Note: the PDK is modified. The flow below ran on IHP SG13G2 with a modified .lib file, in which the cells' delays, pin capacitances and power were randomly rescaled. The results are therefore not those of the original IHP SG13G2. The other PDK files (.lef, .gds, wire RC) are unchanged.

==> src/rtl/iiitb_bcd2bin.sv <==
// Sequential BCD-to-binary converter: Horner accumulation, one digit per enabled clock, MSD first.
// Optional macro BCD_DIGIT_CHK_EN flags non-BCD nibbles via err and zeroes the result.
module iiitb_bcd2bin #(
    parameter int DIGITS = 2,
    parameter int BIN_W  = 7
) (
    input  logic                  CK,
    input  logic                  RN,
    input  logic                  EN,
    input  logic                  in_valid,
    output logic                  in_ready,
    input  logic [4*DIGITS-1:0]   bcd_in,
    output logic [BIN_W-1:0]      bin_out,
    output logic                  out_valid,
    input  logic                  out_ready,
    output logic                  busy,
    output logic                  err
);

    localparam int CNT_W = (DIGITS > 1) ? $clog2(DIGITS) : 1;

    typedef enum logic [1:0] {IDLE, CONV, DONE} state_t;

    state_t                state_q;
    logic [4*DIGITS-1:0]   shift_q;
    logic [BIN_W-1:0]      acc_q, acc_d;
    logic [BIN_W-1:0]      bin_q;
    logic [CNT_W-1:0]      cnt_q;
    logic                  in_ready_q, busy_q, out_valid_q;
    logic [3:0]            nib;
    logic                  last;

    // All arithmetic stays BIN_W wide so oversize values wrap modulo 2^BIN_W.
    always_comb begin
        nib   = shift_q[4*DIGITS-1 -: 4];
        acc_d = (acc_q * BIN_W'(10)) + BIN_W'(nib);
        last  = (cnt_q == CNT_W'(DIGITS-1));
    end

`ifdef BCD_DIGIT_CHK_EN
    logic flag_q, flag_d, err_q;
    always_comb flag_d = flag_q | (nib > 4'd9);
    assign err = err_q;
`else
    assign err = 1'b0;
`endif

    always_ff @(posedge CK or negedge RN) begin
        if (!RN) begin
            state_q     <= IDLE;
            shift_q     <= '0;
            acc_q       <= '0;
            bin_q       <= '0;
            cnt_q       <= '0;
            in_ready_q  <= 1'b1;
            busy_q      <= 1'b0;
            out_valid_q <= 1'b0;
`ifdef BCD_DIGIT_CHK_EN
            flag_q      <= 1'b0;
            err_q       <= 1'b0;
`endif
        end else begin
            case (state_q)
                IDLE: if (EN && in_valid) begin
                    shift_q    <= bcd_in;
                    acc_q      <= '0;
                    cnt_q      <= '0;
                    state_q    <= CONV;
                    in_ready_q <= 1'b0;
                    busy_q     <= 1'b1;
`ifdef BCD_DIGIT_CHK_EN
                    flag_q     <= 1'b0;
`endif
                end
                CONV: if (EN) begin
                    acc_q   <= acc_d;
                    shift_q <= shift_q << 4;
                    cnt_q   <= cnt_q + CNT_W'(1);
`ifdef BCD_DIGIT_CHK_EN
                    flag_q  <= flag_d;
`endif
                    if (last) begin
`ifdef BCD_DIGIT_CHK_EN
                        bin_q <= flag_d ? '0 : acc_d;
                        err_q <= flag_d;
`else
                        bin_q <= acc_d;
`endif
                        state_q     <= DONE;
                        busy_q      <= 1'b0;
                        out_valid_q <= 1'b1;
                    end
                end
                // Leaving DONE ignores EN so a stalled pipe can still drain.
                DONE: if (out_ready) begin
                    state_q     <= IDLE;
                    out_valid_q <= 1'b0;
                    in_ready_q  <= 1'b1;
                end
                default: begin
                    state_q     <= IDLE;
                    in_ready_q  <= 1'b1;
                    busy_q      <= 1'b0;
                    out_valid_q <= 1'b0;
                end
            endcase
        end
    end

    assign in_ready  = in_ready_q;
    assign busy      = busy_q;
    assign out_valid = out_valid_q;
    assign bin_out   = bin_q;

endmodule

==> config.mk <==
export PLATFORM = ihp-sg13g2
export DESIGN_NAME = iiitb_bcd2bin
export DESIGN_NICKNAME = d
export VERILOG_FILES = /design/src/rtl/iiitb_bcd2bin.sv
export SDC_FILE = /design/constraint.sdc
export NUM_CORES = 1
export LEC_CHECK = 0
export BUFFER_PORTS_ARGS = -buffer_cell sg13g2_buf_2
export CORE_UTILIZATION = 63
export CTS_BUF_LIST = sg13g2_buf_2 sg13g2_buf_4 sg13g2_buf_8
export DETAILED_ROUTE_END_ITERATION = 16
export LIB_FILES = /design/modified/sg13g2_stdcell_typ_1p20V_25C.lib
export PLACE_DENSITY = 0.91
export SYNTH_ARGS = -nofsm -noshare
export SYNTH_HDL_FRONTEND = slang
export SYNTH_SLANG_ARGS = --single-unit
==> constraint.sdc <==
create_clock -name CK -period 2.2 [get_ports CK]
set_input_delay 0.11 -clock CK [delete_from_list [all_inputs] [get_ports CK]]
set_output_delay 0.11 -clock CK [all_outputs]
set_load 0.1 [all_outputs]
==> ihp-sg13g2_excerpts/config.mk <==
# Some lines of ihp-sg13g2/config.mk
# A value set with ?= is a default, which the design's own settings replace.
export DONT_USE_CELLS += \
sg13g2_lgcp_1 \
sg13g2_sighold \
sg13g2_slgcp_1 \
sg13g2_dfrbp_2
export IO_PLACER_V ?= Metal2
export IO_PLACER_H ?= Metal3
export MIN_ROUTING_LAYER    ?= Metal2
export MAX_ROUTING_LAYER    ?= Metal5
==> ihp-sg13g2_excerpts/tech.lef <==
# Some lines of ihp-sg13g2/lef/sg13g2_tech.lef
LAYER Metal2
  TYPE ROUTING ;
  DIRECTION VERTICAL ;
  PITCH 0.48 ;
  WIDTH 0.20 ;
END Metal2
LAYER Metal3
  TYPE ROUTING ;
  DIRECTION HORIZONTAL ;
  PITCH 0.42 ;
  WIDTH 0.20 ;
END Metal3
LAYER Metal4
  TYPE ROUTING ;
  DIRECTION VERTICAL ;
  PITCH 0.48 ;
  WIDTH 0.20 ;
END Metal4
LAYER Metal5
  TYPE ROUTING ;
  DIRECTION HORIZONTAL ;
  PITCH 0.42 ;
  WIDTH 0.20 ;
END Metal5
# Some lines of ihp-sg13g2/lef/sg13g2_stdcell.lef
SITE CoreSite
  CLASS CORE ;
  SIZE 0.48 BY 3.78 ;
END CoreSite
==> ihp-sg13g2_excerpts/setRC.tcl <==
# Some lines of ihp-sg13g2/setRC.tcl
# Resistance in kohm and capacitance in pF, per um of wire. Final timing uses extracted values instead.
set_layer_rc -layer Metal2 -resistance 2.53519E-03 -capacitance 1.69121E-04
set_layer_rc -layer Metal3 -resistance 1.54329E-03 -capacitance 1.82832E-04
set_layer_rc -layer Metal4 -resistance 6.31424E-04 -capacitance 1.66454E-04
set_layer_rc -layer Metal5 -resistance 6.84051E-04 -capacitance 8.57431E-05
set_wire_rc -signal -resistance 2.07259E-03 -capacitance 1.73072E-04
set_wire_rc -clock -resistance 2.48603E-03 -capacitance 1.44812E-04
==> ihp-sg13g2_excerpts/modified/cells.lib <==
/* Modified .lib (not the original IHP SG13G2 values) */
/* Excerpt of the modified library that the flow read. It holds, for a selection of cell families,
   the type with the most instances after synthesis of run 1. Some cells of the worst setup path
   after layout of run 1 are included. Some of that path's arcs have their delay table, with only
   the index points near the path's slews and loads. The other tables are samples, cut to their
   first index points. Other cells, attributes and tables are omitted. */
/* /design/modified/sg13g2_stdcell_typ_1p20V_25C.lib (modified) */
library (sg13g2_stdcell_typ_1p20V_25C) {
  delay_model : table_lookup;
  capacitive_load_unit (1,pf);
  leakage_power_unit : "1pW";
  time_unit : "1ns";
  voltage_unit : "1V";
  input_threshold_pct_fall : 50;
  input_threshold_pct_rise : 50;
  nom_voltage : 1.2;
  output_threshold_pct_fall : 50;
  output_threshold_pct_rise : 50;
  slew_lower_threshold_pct_fall : 20;
  slew_lower_threshold_pct_rise : 20;
  slew_upper_threshold_pct_fall : 80;
  slew_upper_threshold_pct_rise : 80;
  power_lut_template (POWER_7x7ds1) {
    variable_1 : input_transition_time;
    variable_2 : total_output_net_capacitance;
  }
  lu_table_template (TIMING_DELAY_7x7ds1) {
    variable_1 : input_net_transition;
    variable_2 : total_output_net_capacitance;
  }
  power_lut_template (passive_POWER_7x1ds1) {
    variable_1 : input_transition_time;
  }
  cell (sg13g2_a22oi_1) {
    area : 10.8486;
    cell_leakage_power : 108.315;
    pin (Y) {
      direction : "output";
      function : "!((A1*A2)+(B1*B2))";
      timing () {
        related_pin : "A1";
        timing_sense : negative_unate;
        timing_type : combinational;
        cell_rise (TIMING_DELAY_7x7ds1) {
          index_1 ("0.0186, 0.0966");
          index_2 ("0.001, 0.0234, 0.039");
          values ( \
            "0.0351489, 0.120607, 0.179232", \
            "0.0533182, 0.142256, 0.201123" \
          );
        }
      }
    }
    pin (A1) {
      direction : "input";
      capacitance : 0.00394158;
    }
    pin (A2) {
      direction : "input";
      capacitance : 0.00393153;
    }
    pin (B1) {
      direction : "input";
      capacitance : 0.00385809;
    }
    pin (B2) {
      direction : "input";
      capacitance : 0.00382955;
    }
  }
  cell (sg13g2_and2_1) {
    area : 9.072;
    cell_leakage_power : 105.96;
    pin (X) {
      direction : "output";
      function : "(A*B)";
      timing () {
        related_pin : "A";
        timing_sense : positive_unate;
        timing_type : combinational;
        cell_rise (TIMING_DELAY_7x7ds1) {
          index_1 ("0.0186, 0.0966, 0.174");
          index_2 ("0.001, 0.0234, 0.039");
          values ( \
            "0.0404415, 0.0824, 0.109059", \
            "0.0600772, 0.102629, 0.129242", \
            "0.0729627, 0.116019, 0.142769" \
          );
        }
      }
    }
    pin (A) {
      direction : "input";
      capacitance : 0.00264426;
    }
    pin (B) {
      direction : "input";
      capacitance : 0.00263756;
    }
  }
  cell (sg13g2_buf_2) {
    area : 9.072;
    cell_leakage_power : 119.82;
    pin (X) {
      direction : "output";
      function : "A";
      timing () {
        related_pin : "A";
        timing_sense : positive_unate;
        timing_type : combinational;
        cell_rise (TIMING_DELAY_7x7ds1) {
          index_1 ("0.0186, 0.0966");
          index_2 ("0.001, 0.0468, 0.078");
          values ( \
            "0.0431726, 0.0971755, 0.130875", \
            "0.0720015, 0.126837, 0.160499" \
          );
        }
      }
    }
    pin (A) {
      direction : "input";
      capacitance : 0.00364077;
    }
  }
  cell (sg13g2_dfrbpq_1) {
    area : 48.9888;
    cell_leakage_power : 403.308;
    pin (Q) {
      direction : "output";
      function : "IQ";
      timing () {
        related_pin : "CLK";
        timing_sense : non_unate;
        timing_type : rising_edge;
        cell_rise (TIMING_DELAY_7x7ds1) {
          index_1 ("0.0186, 0.0966, 0.174");
          index_2 ("0.0234, 0.039");
          values ( \
            "0.155089, 0.18541", \
            "0.181791, 0.212194", \
            "0.199675, 0.23007" \
          );
        }
      }
    }
    pin (CLK) {
      direction : "input";
      capacitance : 0.0025758;
      internal_power () {
        rise_power (passive_POWER_7x1ds1) {
          index_1 ("0.0186, 0.0966");
          values ( \
            "0.00596527, 0.00575667" \
          );
        }
      }
    }
    pin (D) {
      direction : "input";
      capacitance : 0.00132025;
    }
    pin (RESET_B) {
      direction : "input";
      capacitance : 0.00473059;
    }
    ff (IQ,IQN) {
      clear : "RESET_B'";
      clocked_on : "CLK";
      next_state : "D";
    }
  }
  cell (sg13g2_inv_1) {
    area : 5.4432;
    cell_leakage_power : 51.0326;
    pin (Y) {
      direction : "output";
      function : "!(A)";
      timing () {
        related_pin : "A";
        timing_sense : negative_unate;
        timing_type : combinational;
        cell_rise (TIMING_DELAY_7x7ds1) {
          index_1 ("0.0186, 0.0966");
          index_2 ("0.001, 0.0234");
          values ( \
            "0.0187139, 0.0772562", \
            "0.0362484, 0.115915" \
          );
        }
      }
    }
    pin (A) {
      direction : "input";
      capacitance : 0.00367034;
    }
  }
  cell (sg13g2_mux2_1) {
    area : 18.144;
    cell_leakage_power : 108.389;
    pin (X) {
      direction : "output";
      function : "(!S*A0)+(S*A1)";
      timing () {
        related_pin : "A1";
        timing_sense : positive_unate;
        timing_type : combinational;
        cell_fall (TIMING_DELAY_7x7ds1) {
          index_1 ("0.0186, 0.0966");
          index_2 ("0.001, 0.0234");
          values ( \
            "0.107663, 0.190662", \
            "0.142829, 0.226925" \
          );
        }
      }
    }
    pin (A0) {
      direction : "input";
      capacitance : 0.00344788;
    }
    pin (A1) {
      direction : "input";
      capacitance : 0.00357692;
    }
    pin (S) {
      direction : "input";
      capacitance : 0.00626238;
    }
  }
  cell (sg13g2_nand2_1) {
    area : 7.2576;
    cell_leakage_power : 50.3723;
    pin (Y) {
      direction : "output";
      function : "!(A*B)";
      timing () {
        related_pin : "A";
        timing_sense : negative_unate;
        timing_type : combinational;
        cell_fall (TIMING_DELAY_7x7ds1) {
          index_1 ("0.0966, 0.174");
          index_2 ("0.001, 0.0234");
          values ( \
            "0.0571657, 0.178847", \
            "0.0710345, 0.217294" \
          );
        }
      }
      internal_power () {
        related_pin : "B";
        rise_power (POWER_7x7ds1) {
          index_1 ("0.0186, 0.0966");
          index_2 ("0.001, 0.0234, 0.039");
          values ( \
            "0.00157288, 0.00169185, 0.00167195", \
            "0.00144987, 0.00158208, 0.00158627" \
          );
        }
      }
    }
    pin (A) {
      direction : "input";
      capacitance : 0.00354969;
    }
    pin (B) {
      direction : "input";
      capacitance : 0.00366309;
    }
  }
  cell (sg13g2_nand3_1) {
    area : 9.072;
    pin (Y) {
      direction : "output";
      function : "!(A*B*C)";
      timing () {
        related_pin : "A";
        timing_sense : negative_unate;
        timing_type : combinational;
        cell_rise (TIMING_DELAY_7x7ds1) {
          index_1 ("0.0186, 0.0966");
          index_2 ("0.001, 0.0234");
          values ( \
            "0.0276681, 0.0965382", \
            "0.0532377, 0.142957" \
          );
        }
      }
      timing () {
        related_pin : "C";
        timing_sense : negative_unate;
        timing_type : combinational;
        cell_fall (TIMING_DELAY_7x7ds1) {
          index_1 ("0.0186, 0.0966");
          index_2 ("0.001, 0.0234");
          values ( \
            "0.0617232, 0.207914", \
            "0.0895243, 0.241664" \
          );
        }
      }
    }
    pin (A) {
      direction : "input";
      capacitance : 0.00354212;
    }
    pin (B) {
      direction : "input";
      capacitance : 0.00370167;
    }
    pin (C) {
      direction : "input";
      capacitance : 0.00366438;
    }
  }
  cell (sg13g2_nor2_1) {
    area : 7.2576;
    cell_leakage_power : 38.1448;
    pin (Y) {
      direction : "output";
      function : "!(A+B)";
    }
    pin (A) {
      direction : "input";
      capacitance : 0.00316231;
    }
    pin (B) {
      direction : "input";
      capacitance : 0.00303582;
    }
  }
  cell (sg13g2_nor2_2) {
    area : 10.8864;
    pin (Y) {
      direction : "output";
      function : "!(A+B)";
      timing () {
        related_pin : "B";
        timing_sense : negative_unate;
        timing_type : combinational;
        cell_rise (TIMING_DELAY_7x7ds1) {
          index_1 ("0.0966, 0.174, 0.3294, 0.6408");
          index_2 ("0.0234, 0.039, 0.0648");
          values ( \
            "0.0866073, 0.116951, 0.165903", \
            "0.105048, 0.138076, 0.188376", \
            "0.133248, 0.173347, 0.230276", \
            "0.173238, 0.225501, 0.296957" \
          );
        }
      }
    }
    pin (A) {
      direction : "input";
      capacitance : 0.00603545;
    }
    pin (B) {
      direction : "input";
      capacitance : 0.00582849;
    }
  }
  cell (sg13g2_o21ai_1) {
    area : 9.072;
    cell_leakage_power : 68.3856;
    pin (Y) {
      direction : "output";
      function : "!((A1+A2)*B1)";
      timing () {
        related_pin : "A1";
        timing_sense : negative_unate;
        timing_type : combinational;
        cell_rise (TIMING_DELAY_7x7ds1) {
          index_1 ("0.0186, 0.0966");
          index_2 ("0.001, 0.0234, 0.039");
          values ( \
            "0.0447838, 0.14983, 0.221759", \
            "0.0638834, 0.171541, 0.24366" \
          );
        }
      }
      internal_power () {
        related_pin : "B1";
        rise_power (POWER_7x7ds1) {
          index_1 ("0.0186, 0.0966");
          index_2 ("0.001, 0.0234, 0.039");
          values ( \
            "0.00115651, 0.00150723, 0.00150202", \
            "0.00105178, 0.00134604, 0.00137266" \
          );
        }
      }
    }
    pin (A1) {
      direction : "input";
      capacitance : 0.00360756;
    }
    pin (A2) {
      direction : "input";
      capacitance : 0.00357444;
    }
    pin (B1) {
      direction : "input";
      capacitance : 0.0034343;
    }
  }
  cell (sg13g2_or2_1) {
    area : 9.072;
    cell_leakage_power : 81.5754;
    pin (X) {
      direction : "output";
      function : "(A+B)";
      timing () {
        related_pin : "B";
        timing_sense : positive_unate;
        timing_type : combinational;
        cell_fall (TIMING_DELAY_7x7ds1) {
          index_1 ("0.0186, 0.0966");
          index_2 ("0.001, 0.0234, 0.039");
          values ( \
            "0.073974, 0.129684, 0.16052", \
            "0.10146, 0.157914, 0.18903" \
          );
        }
      }
    }
    pin (A) {
      direction : "input";
      capacitance : 0.00291312;
    }
    pin (B) {
      direction : "input";
      capacitance : 0.0027106;
    }
  }
  cell (sg13g2_tielo) {
    area : 7.2576;
    cell_leakage_power : 39.3366;
    pin (L_LO) {
      direction : "output";
      function : "0";
    }
  }
  cell (sg13g2_xnor2_1) {
    area : 14.5152;
    cell_leakage_power : 91.5405;
    pin (Y) {
      direction : "output";
      function : "!(A^B)";
      timing () {
        related_pin : "A";
        timing_sense : non_unate;
        timing_type : combinational;
        cell_rise (TIMING_DELAY_7x7ds1) {
          index_1 ("0.0186, 0.0966");
          index_2 ("0.001, 0.0234");
          values ( \
            "0.0484125, 0.165909", \
            "0.0729246, 0.194539" \
          );
        }
      }
    }
    pin (A) {
      direction : "input";
      capacitance : 0.00612775;
    }
    pin (B) {
      direction : "input";
      capacitance : 0.00554626;
    }
  }
}
The following results are with the modified .lib, not the original.
== Use of the excerpt's cells after synthesis of run 1 ==
{| class="wikitable"
|+ Instances and area
! library cell !! number !! area (um^2)
|-
| dfrbpq_1 || 27 || 1322.7
|-
| o21ai_1 || 23 || 208.7
|-
| nand2_1 || 23 || 166.9
|-
| a22oi_1 || 15 || 162.7
|-
| nor2_1 || 13 || 94.3
|-
| xnor2_1 || 8 || 116.1
|-
| inv_1 || 8 || 43.5
|-
| and2_1 || 6 || 54.4
|-
| nand3_1 || 5 || 45.4
|-
| buf_2 || 4 || 36.3
|-
| or2_1 || 4 || 36.3
|-
| mux2_1 || 3 || 54.4
|-
| nor2_2 || 2 || 21.8
|-
| tielo || 1 || 7.3
|-
| other types (16) || 40 || 455.4
|-
| total || 182 || 2826.3
|}

== Cell delays on the worst setup path of the routed design of run 1 ==
Loads are pin plus wire capacitance. Wire resistance can move a delay away from a plain table lookup.

* Path type: flip-flop to flip-flop
* Clock arrival at the launching flip-flop: 0.1541 ns

{| class="wikitable"
|+ Arcs
! library cell !! timing arc !! edge in and out !! input wire delay (ns) !! input transition (ns) !! load capacitance (pF) !! arc delay (ns)
|-
| dfrbpq_1 || CLK -> Q || rise -> rise || 0.0000 || 0.0548 || 0.0242 || 0.1689
|-
| nand3_1 || C -> Y || rise -> fall || 0.0003 || 0.0729 || 0.0191 || 0.2027
|-
| nor2_2 || B -> Y || fall -> rise || 0.0002 || 0.1932 || 0.0375 || 0.1388
|-
| nand2_1 || A -> Y || rise -> fall || 0.0006 || 0.1226 || 0.0095 || 0.1113
|-
| or2_1 || B -> X || fall -> fall || 0.0001 || 0.0864 || 0.0041 || 0.1056
|-
| mux2_1 || A1 -> X || fall -> fall || 0.0000 || 0.0272 || 0.0057 || 0.1290
|-
| nand3_1 || A -> Y || fall -> rise || 0.0001 || 0.0464 || 0.0037 || 0.0460
|}

* Arrival: 1.0577 ns
* Required time: 2.2718 ns
* Path slack: 1.2142 ns

The following results are with the modified .lib, not the original.
==> key figures, run 1 <==
Die
  – Die span in x: 102.0 um
  – N_taps: 0
  – # IOs: 24
  – Row count: 17
  – Die height: 102.0 um
  – Core area: 4287 um^2
  – Initial Utilization: 65.93%
  – Die area: 10400 um^2

Hold path
  – Worst Hold Class: in2reg

Global route
  – Tot GR Track Use: 6.881%
  – GR Metal2 Demand/Resource: 20.53%
  – Total grt overflow: 0
  – Largest net degree at the start of global routing: 9
  – Vias in the first global route: 1327
  – Global-route wire length before repair: 8143 um
  – Layer with the highest usage: Metal2
  – Initial antenna violation count: 0
  – GR Util Metal4: 0.1875%
  – Metal3 usage: 8.565%

STA
  – Post-route setup slack: 1.214 ns
  – Final hold violations: 0
  – Setup repair after global routing missed its margin: no
  – Peak Freq: 1014 MHz
  – Final worst path period need: 0.9858 ns
  – Fin crit share: 44.81%
  – Hold Slack: 0.08646 ns
  – Slew headroom: 89.19%
  – Max-fanout violation count: 0
  – Worst-Margin Slew: 0.2712 ns
  – Clk_skew: 0.002230 ns
  – Setup TNS: 0 ns
  – Final slew viol count: 0
  – Final count of negative-setup-slack endpoints: 0

Placed design
  – Dpl ws: 1.226 ns
  – GPL Wtd Cong: 0.5159
  – Area after DPL: 3025 um^2
  – Count of buffers from port buffering: 22
  – DP Cell Count: 208
  – Detailed Place HPWL: 3924 um

Logic synthesis
  – Post-Syn Area: 2827 um^2
  – Seq/Total Area, Yosys: 46.80%
  – Mapped Cells: 182
  – Post-synthesis average cell area: 15.53 um^2
  – #FFs+latches synth: 27
  – Largest cells by area after synthesis: dfrbpq_1, o21ai_1, nand2_1
  – Distinct cells, synth: 30
  – Syn nets: 195
  – Area share of the largest cell type after synthesis: 46.80%
  – Ys Warns: 1
  – Largest area contributor in the netlist: dfrbpq_1

Finish
  – Post-layout util: 71.82%
  – Finished Layout Cells: 214
  – Ant diodes: 0
  – Final instance area: 3079 um^2
  – Most frequent cells in the layout: buf_2, dfrbpq_1, nand2_1, o21ai_1, a22oi_1
  – Layout area overhead: 8.922%
  – NumNets Final: 228
  – Share of layout cells above drive strength 1: 15.89%
  – Most common cell after layout, fill and taps aside: buf_2

Detailed routing
  – Wirelength per Cell: 22.49 um
  – Final ANT Viol Nets: 0
  – Initial DRC count: 137
  – DRC Markers: 0
  – First-pass iteration count of the detailed router: 4
  – Via Count: 1399
  – DR vias/cell: 6.537
  – Final wirelength: 4813 um

Clocking
  – CTS Hold Bufs: 0
  – Reg clk slew, reported paths: 0.05 ns
  – Cells resized by post-CTS repair: 0
  – H-tree Lvls: 2
  – CTS buffer count: 5
  – Clock sinks: 27
  – Post-CTS setup buffer count: 0
  – Clock tree from TritonCTS: done
  – CTS Buffer Depth: 2
  – Clock Tree Root: buf_2
  – Worst-Skew Late Latency: 0.15 ns

Worst setup path
  – Crit. End Element: flip-flop
  – Critical Path Start Type: flip-flop
  – Crit path DAT: 1.06 ns
  – CP required: 2.27 ns
  – Critical path class: reg2reg
  – Worst Path Max Fanout: 7

Power and ir drop
  – Total Power: 1.765 mW
  – Pwr per Cell Area: 573.2 nW/um^2
  – Maximum vdd drop: 5.858 mV
  – LEAKAGE: 63.16 nW

Flow run
  – Max_cap viols: 0

Outcome
  – Status: finished, final reports clean
-- logic make-up after synthesis --
logic type	Yosys count	share of synthesized area [%]
mux	4	2.632
flops	27	46.80
xor+xnor	11	5.649
simple gates	69	20.67
buf+inv	17	4.943
other cells	1	0.2568
compound gates	53	19.05
-- metal layers --
metal | vias up | wire, um
Metal1 | 712 | -
Metal2 | 626 | 2713
Metal3 | 59 | 1767
Metal4 | 2 | 316
Metal5 | - | 17
-- where the power goes --
part           internal, mW  switching, mW
logic                 0.266          0.719
registers             0.514          0.138
clock network        0.0338         0.0935
-- final cells by class --
cell class / count / area (um^2)
Clock buffer: 6 / 54.43
Multi-Input combinational cell: 137 / 1357
Tie cell: 1 / 7.258
Timing Repair Buffer: 35 / 293.9
Sequential cell: 27 / 1323
Inverter: 8 / 43.55
Fill cell: 198 / 1208
-- worst paths after layout --
kind,from,cells after the start,slack (ns),to
min reg2reg,bin_out[1],2,0.21,bin_out[1]
max reg2reg,cnt_q,6,1.21,bin_out[6]
max in group asynchronous,RN,3,1.73,shift_q[7]
max,cnt_q,6,1.21,bin_out[6]
min,in_valid,3,0.09,state_q[0]
min in group asynchronous,RN,1,0.12,out_valid
-- state kept, by name (all words and copies together), names as in the netlist --
register,cells
acc_q,6
bin_out,7
busy,1
cnt_q,1
in_ready,1
out_valid,1
shift_q,8
state_q,2
-- worst max-delay path, stage by stage (launching register included) --
cell	delay, ns
dfrbpq_1	0.17
nand3_1	0.20
nor2_2	0.14
nand2_1	0.11
or2_1	0.11
mux2_1	0.13
nand3_1	0.05
-- synth_stat cells --
library cell and number:
nor4_1 2, tielo 1, nor2b_2 1, inv_1 8
nor2_1 13, nor2b_1 8, a221oi_1 1, dfrbpq_1 27
a21oi_1 7, xnor2_1 8, nand3_1 5, nor3_2 1
buf_2 4, or2_1 4, and2_1 6, mux2_2 1
nand2_1 23, xor2_1 3, buf_4 1, nand2_2 1
nand3b_1 1, a21o_1 7, nand2b_1 1, buf_8 1
nor3_1 1, buf_1 3, o21ai_1 23, a22oi_1 15
nor2_2 2, mux2_1 3
Power figures use the tool's default switching activity.
==> inputs of run 2 (changes only) <==
--- a/config.mk
+++ b/config.mk
@@ -6,11 +6,11 @@
 export NUM_CORES = 1
 export LEC_CHECK = 0
 export BUFFER_PORTS_ARGS = -buffer_cell sg13g2_buf_2
-export CORE_UTILIZATION = 63
+export CORE_UTILIZATION = 53
 export CTS_BUF_LIST = sg13g2_buf_2 sg13g2_buf_4 sg13g2_buf_8
 export DETAILED_ROUTE_END_ITERATION = 16
 export LIB_FILES = /design/modified/sg13g2_stdcell_typ_1p20V_25C.lib
-export PLACE_DENSITY = 0.91
+export PLACE_DENSITY = 0.82
 export SYNTH_ARGS = -nofsm -noshare
 export SYNTH_HDL_FRONTEND = slang
 export SYNTH_SLANG_ARGS = --single-unit
==> constraint.sdc (replaced) <==
create_clock -name CK -period 0.83 [get_ports CK]
set_input_delay 0.0415 -clock CK [delete_from_list [all_inputs] [get_ports CK]]
set_output_delay 0.0415 -clock CK [all_outputs]
set_load 0.1 [all_outputs]
The following results are with the modified .lib, not the original.
==> key figures, run 2 (synthesized netlist as in run 1, its figures left out) <==
STA
  – Peak Freq: 1198 MHz
  – Fin crit share: 100.6%
  – Worst-Margin Slew: 0.2004 ns
  – Final worst path period need: 0.8350 ns
  – Clk_skew: 0.002780 ns
  – Final count of negative-setup-slack endpoints: 2
  – Post-route setup slack: -0.004975 ns
  – Final hold violations: 0
  – Setup TNS: -0.006287 ns
  – Max-fanout violation count: 0
  – Setup repair after global routing missed its margin: yes
  – Slew headroom: 92.01%
  – Final slew viol count: 0

Finish
  – Share of layout cells above drive strength 1: 24.24%
  – Most common cell after layout, fill and taps aside: buf_2
  – Most frequent cells in the layout: buf_2, o21ai_1, nand2_1
  – Ant diodes: 0
  – Final instance area: 3324 um^2
  – Max reg flops: 8
  – Layout area overhead: 17.59%
  – NumNets Final: 245
  – Most flop-heavy register: shift_q
  – Finished Layout Cells: 231

Hold path
  – Worst Hold Class: in2reg

Placed design
  – DP Cell Count: 222
  – Area after DPL: 3168 um^2
  – Count of buffers from port buffering: 22
  – Dpl ws: -0.04283 ns
  – Detailed Place HPWL: 4081 um
  – GPL Wtd Cong: 0.4760

Clocking
  – CTS buffer count: 5
  – CTS Hold Bufs: 0
  – H-tree Lvls: 2
  – Worst-Skew Late Latency: 0.15 ns
  – Clock tree from TritonCTS: done
  – Clock Tree Root: buf_4
  – Reg clk slew, reported paths: 0.04 ns
  – CTS Buffer Depth: 2
  – Clock sinks: 27

Worst setup path
  – Worst Path Max Fanout: 3
  – Register-to-register setup slack: -0.005 ns
  – CP endpoint: bin_out[6]
  – Critical path class: reg2reg
  – Reg2reg start: acc_q[2]
  – Critical Path Source: acc_q[2]
  – Crit. End Element: flip-flop
  – CP required: 0.90 ns
  – RR Endpoint: bin_out[6]
  – R2R depth: 6
  – Critical Path Start Type: flip-flop
  – Crit path DAT: 0.90 ns

Die
  – Die height: 108.0 um
  – # IOs: 24
  – N_taps: 0
  – Die span in x: 108.0 um
  – Core area: 4932 um^2
  – Initial Utilization: 57.32%
  – Die area: 11670 um^2
  – Row count: 18

Detailed routing
  – DRC Markers: 0
  – Initial DRC count: 118
  – Final wirelength: 5191 um
  – Via Count: 1417
  – Wirelength per Cell: 22.47 um
  – First-pass iteration count of the detailed router: 4
  – Final ANT Viol Nets: 0
  – DR vias/cell: 6.134

Global route
  – Tot GR Track Use: 6.308%
  – Global-route wire length before repair: 8546 um
  – Total grt overflow: 0
  – Vias in the first global route: 1404
  – Initial antenna violation count: 0
  – Largest net degree at the start of global routing: 9

Outcome
  – Failing checks: negative setup slack
  – Status: finished, violations left

Power and ir drop
  – Maximum vdd drop: 11.56 mV
  – LEAKAGE: 81.68 nW
  – Pwr per Cell Area: 1521 nW/um^2

Flow run
  – Max_cap viols: 0
-- run 2: cell count changes in the layout (fill, tap and decap cells not counted), moves of 2 or more --
cell      before  now
dfrbpq_1      27   20
buf_8          0    2
buf_1         13   20
buf_4          0    6
buf_2         28   30
nor2_2         2    4
dfrbpq_2       0    7
nor2_1        13   11
-- run 2: how the worst min path moves through the flow --
stage / from / to / slack [ns] / cells after the start
final: in_valid / state_q[0] / 0.03 / 3
after global routing: in_valid / state_q[0] / 0.02 / 3
after CTS: bcd_in[2] / shift_q[2] / 0.02 / 3
after detailed placement: bcd_in[2] / shift_q[2] / 0.18 / 3
after global placement: bcd_in[0] / shift_q[0] / 0.18 / 3
after floorplan: RN / acc_q[0] / 0.11 / 0
-- run 2: what timing repair did --
item                                    4_1_cts  5_1_grt
resized for setup                             6       10
endpoints found under the setup margin        3       13
pin swaps                                     4        6
setup buffers                                 0        3
-- run 2: metrics by stage --
step / total power [mW] / utilization [%] / hold slack (ns)
2_1_floorplan: 3.785 / - / 0.1094
3_5_place_dp: 4.501 / 64.24 / 0.1841
3_3_place_gp: 4.378 / 64.24 / 0.1799
4_1_cts: 4.981 / 66.34 / 0.02096
5_1_grt: 5.420 / 67.40 / 0.02265
6_report: 5.054 / 67.40 / 0.02871
-- run 2: area by class of cell --
type	instances	area (um^2)
fill	245	1608
multi-input combinational	137	1386
sequential	27	1335
timing repair buffer	52	469.9
clock buffer	6	81.65
inverter	8	43.55
tie	1	7.258
-- run 2: critical path, cell delays in order, from the launching register on --
cell and delay (ns):
dfrbpq_2 0.14, mux2_1 0.16, nor2b_2 0.10, nor2_1 0.03
o21ai_1 0.08, mux2_1 0.20, nand3_1 0.04
-- run 2: where the power goes --
group	total (mW)	switching, mW	internal, mW
logic	2.90	2.04	0.861
registers	1.73	0.348	1.38
clock network	0.426	0.273	0.153
total	5.05	2.66	2.40
-- run 2: per-layer routing --
| metal | GRT usage, % | routed length (um) | vias to the layer above |
|---|---|---|---|
| Metal2 | 17.49 | 3038 | 650 |
| Metal4 | 0.1215 | 127 | 0 |
| Metal3 | 8.809 | 2025 | 27 |
| Metal1 | - | - | 740 |
| Metal5 | 0 | 0 | - |
==> inputs of run 3 (changes only) <==
==> constraint.sdc (replaced) <==
create_clock -name CK -period 0.83 [get_ports CK]
set_input_delay 0 -clock CK [delete_from_list [all_inputs] [get_ports CK]]
set_output_delay 0 -clock CK [all_outputs]
set_load 0.1 [all_outputs]
The following results are with the modified .lib, not the original.
==> key figures, run 3 (synthesized netlist as in run 1, its figures left out) <==
Global route
  – GR Metal2 Demand/Resource: 19.39%
  – Initial antenna violation count: 0
  – Global-route wire length before repair: 8899 um
  – Metal3 usage: 8.599%
  – Largest net degree at the start of global routing: 9
  – Total grt overflow: 0
  – Layer with the highest usage: Metal2
  – Vias in the first global route: 1409
  – Tot GR Track Use: 6.707%
  – GR Util Metal4: 0.3644%

STA
  – Final worst path period need: 0.8368 ns
  – Fin crit share: 100.8%
  – Setup TNS: -0.006811 ns
  – Final hold violations: 0
  – Worst-Margin Slew: 0.1876 ns
  – Peak Freq: 1195 MHz
  – Clk_skew: 0.002568 ns
  – Slew headroom: 92.52%
  – Setup repair after global routing missed its margin: yes
  – Final count of negative-setup-slack endpoints: 1
  – Post-route setup slack: -0.006811 ns
  – Hold Slack: 0.01200 ns
  – Max-fanout violation count: 0
  – Final slew viol count: 0

Placed design
  – GPL Wtd Cong: 0.4747
  – Count of buffers from port buffering: 22
  – Dpl ws: -0.01611 ns
  – Area after DPL: 3181 um^2
  – DP Cell Count: 222
  – Detailed Place HPWL: 4161 um

Detailed routing
  – First-pass iteration count of the detailed router: 4
  – DRC Markers: 0
  – Initial DRC count: 135
  – Final wirelength: 5669 um
  – Final ANT Viol Nets: 0
  – Wirelength per Cell: 23.43 um
  – Via Count: 1482
  – DR vias/cell: 6.124

Clocking
  – Clock Tree Root: buf_4
  – Clock tree from TritonCTS: done
  – CTS Buffer Depth: 2
  – Worst-Skew Late Latency: 0.15 ns
  – H-tree Lvls: 2
  – Clock sinks: 27
  – CTS buffer count: 5
  – Reg clk slew, reported paths: 0.04 ns

Power and ir drop
  – Pwr per Cell Area: 1486 nW/um^2
  – Maximum vdd drop: 13.38 mV
  – LEAKAGE: 77.25 nW
  – Total Power: 5.183 mW

Finish
  – Most common cell after layout, fill and taps aside: buf_2
  – Share of layout cells above drive strength 1: 22.73%
  – Finished Layout Cells: 242
  – Post-layout util: 70.71%
  – NumNets Final: 256
  – Max reg flops: 8
  – Ant diodes: 0
  – Most frequent cells in the layout: buf_2, buf_1, o21ai_1
  – Register area: 1334 um^2
  – Multi-input logic area: 1390 um^2
  – Final instance area: 3487 um^2
  – Most flop-heavy register: shift_q
  – Fill cells: 228
  – Layout area overhead: 23.36%

Die
  – # IOs: 24
  – Die span in x: 108.0 um
  – Die height: 108.0 um
  – Row count: 18
  – N_taps: 0
  – Core area: 4932 um^2
  – Initial Utilization: 57.32%
  – Die area: 11670 um^2

Outcome
  – Failing checks: negative setup slack
  – Status: finished, violations left

Worst setup path
  – Critical path class: reg2reg
  – Crit. End Element: flip-flop
  – Reg2reg start: acc_q[2]
  – CP required: 0.90 ns
  – R2R depth: 6
  – Critical Path Source: acc_q[2]
  – Critical Path Start Type: flip-flop
  – Worst Path Max Fanout: 3
  – Crit path DAT: 0.90 ns

Hold path
  – Worst Hold Class: in2reg
  – Worst Hold Depth: 3
  – Worst hold start: bcd_in[7]

Flow run
  – Max_cap viols: 0
run 3: cell count changes in the layout (fill, tap and decap cells not counted):
cell / before / now
buf_1: 20 / 26
buf_2: 30 / 27
nor2b_2: 1 / 2
nand2_1: 22 / 21
buf_8: 2 / 4
dfrbpq_1: 20 / 21
nor2_2: 4 / 3
nor2_1: 11 / 12
dfrbpq_2: 7 / 6
dlygate4sd3_1: 0 / 6
nand2_2: 2 / 3
nor2b_1: 8 / 7
run 3: where the power goes:
part	internal (mW)	total [mW]	switching [mW]
Combinational	0.935	3.02	2.08
Sequential	1.38	1.75	0.364
Clock	0.153	0.419	0.267
Total	2.47	5.18	2.71
run 3: per-layer routing:
layer / up-vias / wire [um]
Metal5: - / 0
Metal4: 0 / 305
Metal3: 47 / 2116
Metal2: 664 / 3247
Metal1: 771 / -
run 3: cell type report:
type                       count  share of cell area, %
clock buffer                   6                  2.341
multi-input combinational    137                  39.85
tie                            1                 0.2081
timing repair buffer          63                  18.11
inverter                       8                  1.249
sequential                    27                  38.24
run 3: worst max-delay path, stage by stage, from the launching register on:
cell	delay, ns
dfrbpq_2	0.14
mux2_1	0.17
nor2b_2	0.10
nor2_1	0.03
o21ai_1	0.08
mux2_1	0.20
nand3_1	0.04
run 3: timing repair:
action                                 4_1_cts  5_1_grt
resized for setup                            3       14
pin swaps                                    4       11
setup buffers                                2        6
hold buffers                                 6        0
endpoints found under the hold margin        6        0
setup endpoints to repair                    3        9
run 3: worst paths after layout:
check	slack [ns]	end
min in group asynchronous	0.28	acc_q[1]
hold / removal	0.01	shift_q[7]
setup reg to reg	-0.007	bin_out[6]
max in group asynchronous	0.35	state_q[0]
hold reg to reg	0.21	bin_out[5]
setup / recovery	-0.007	bin_out[6]
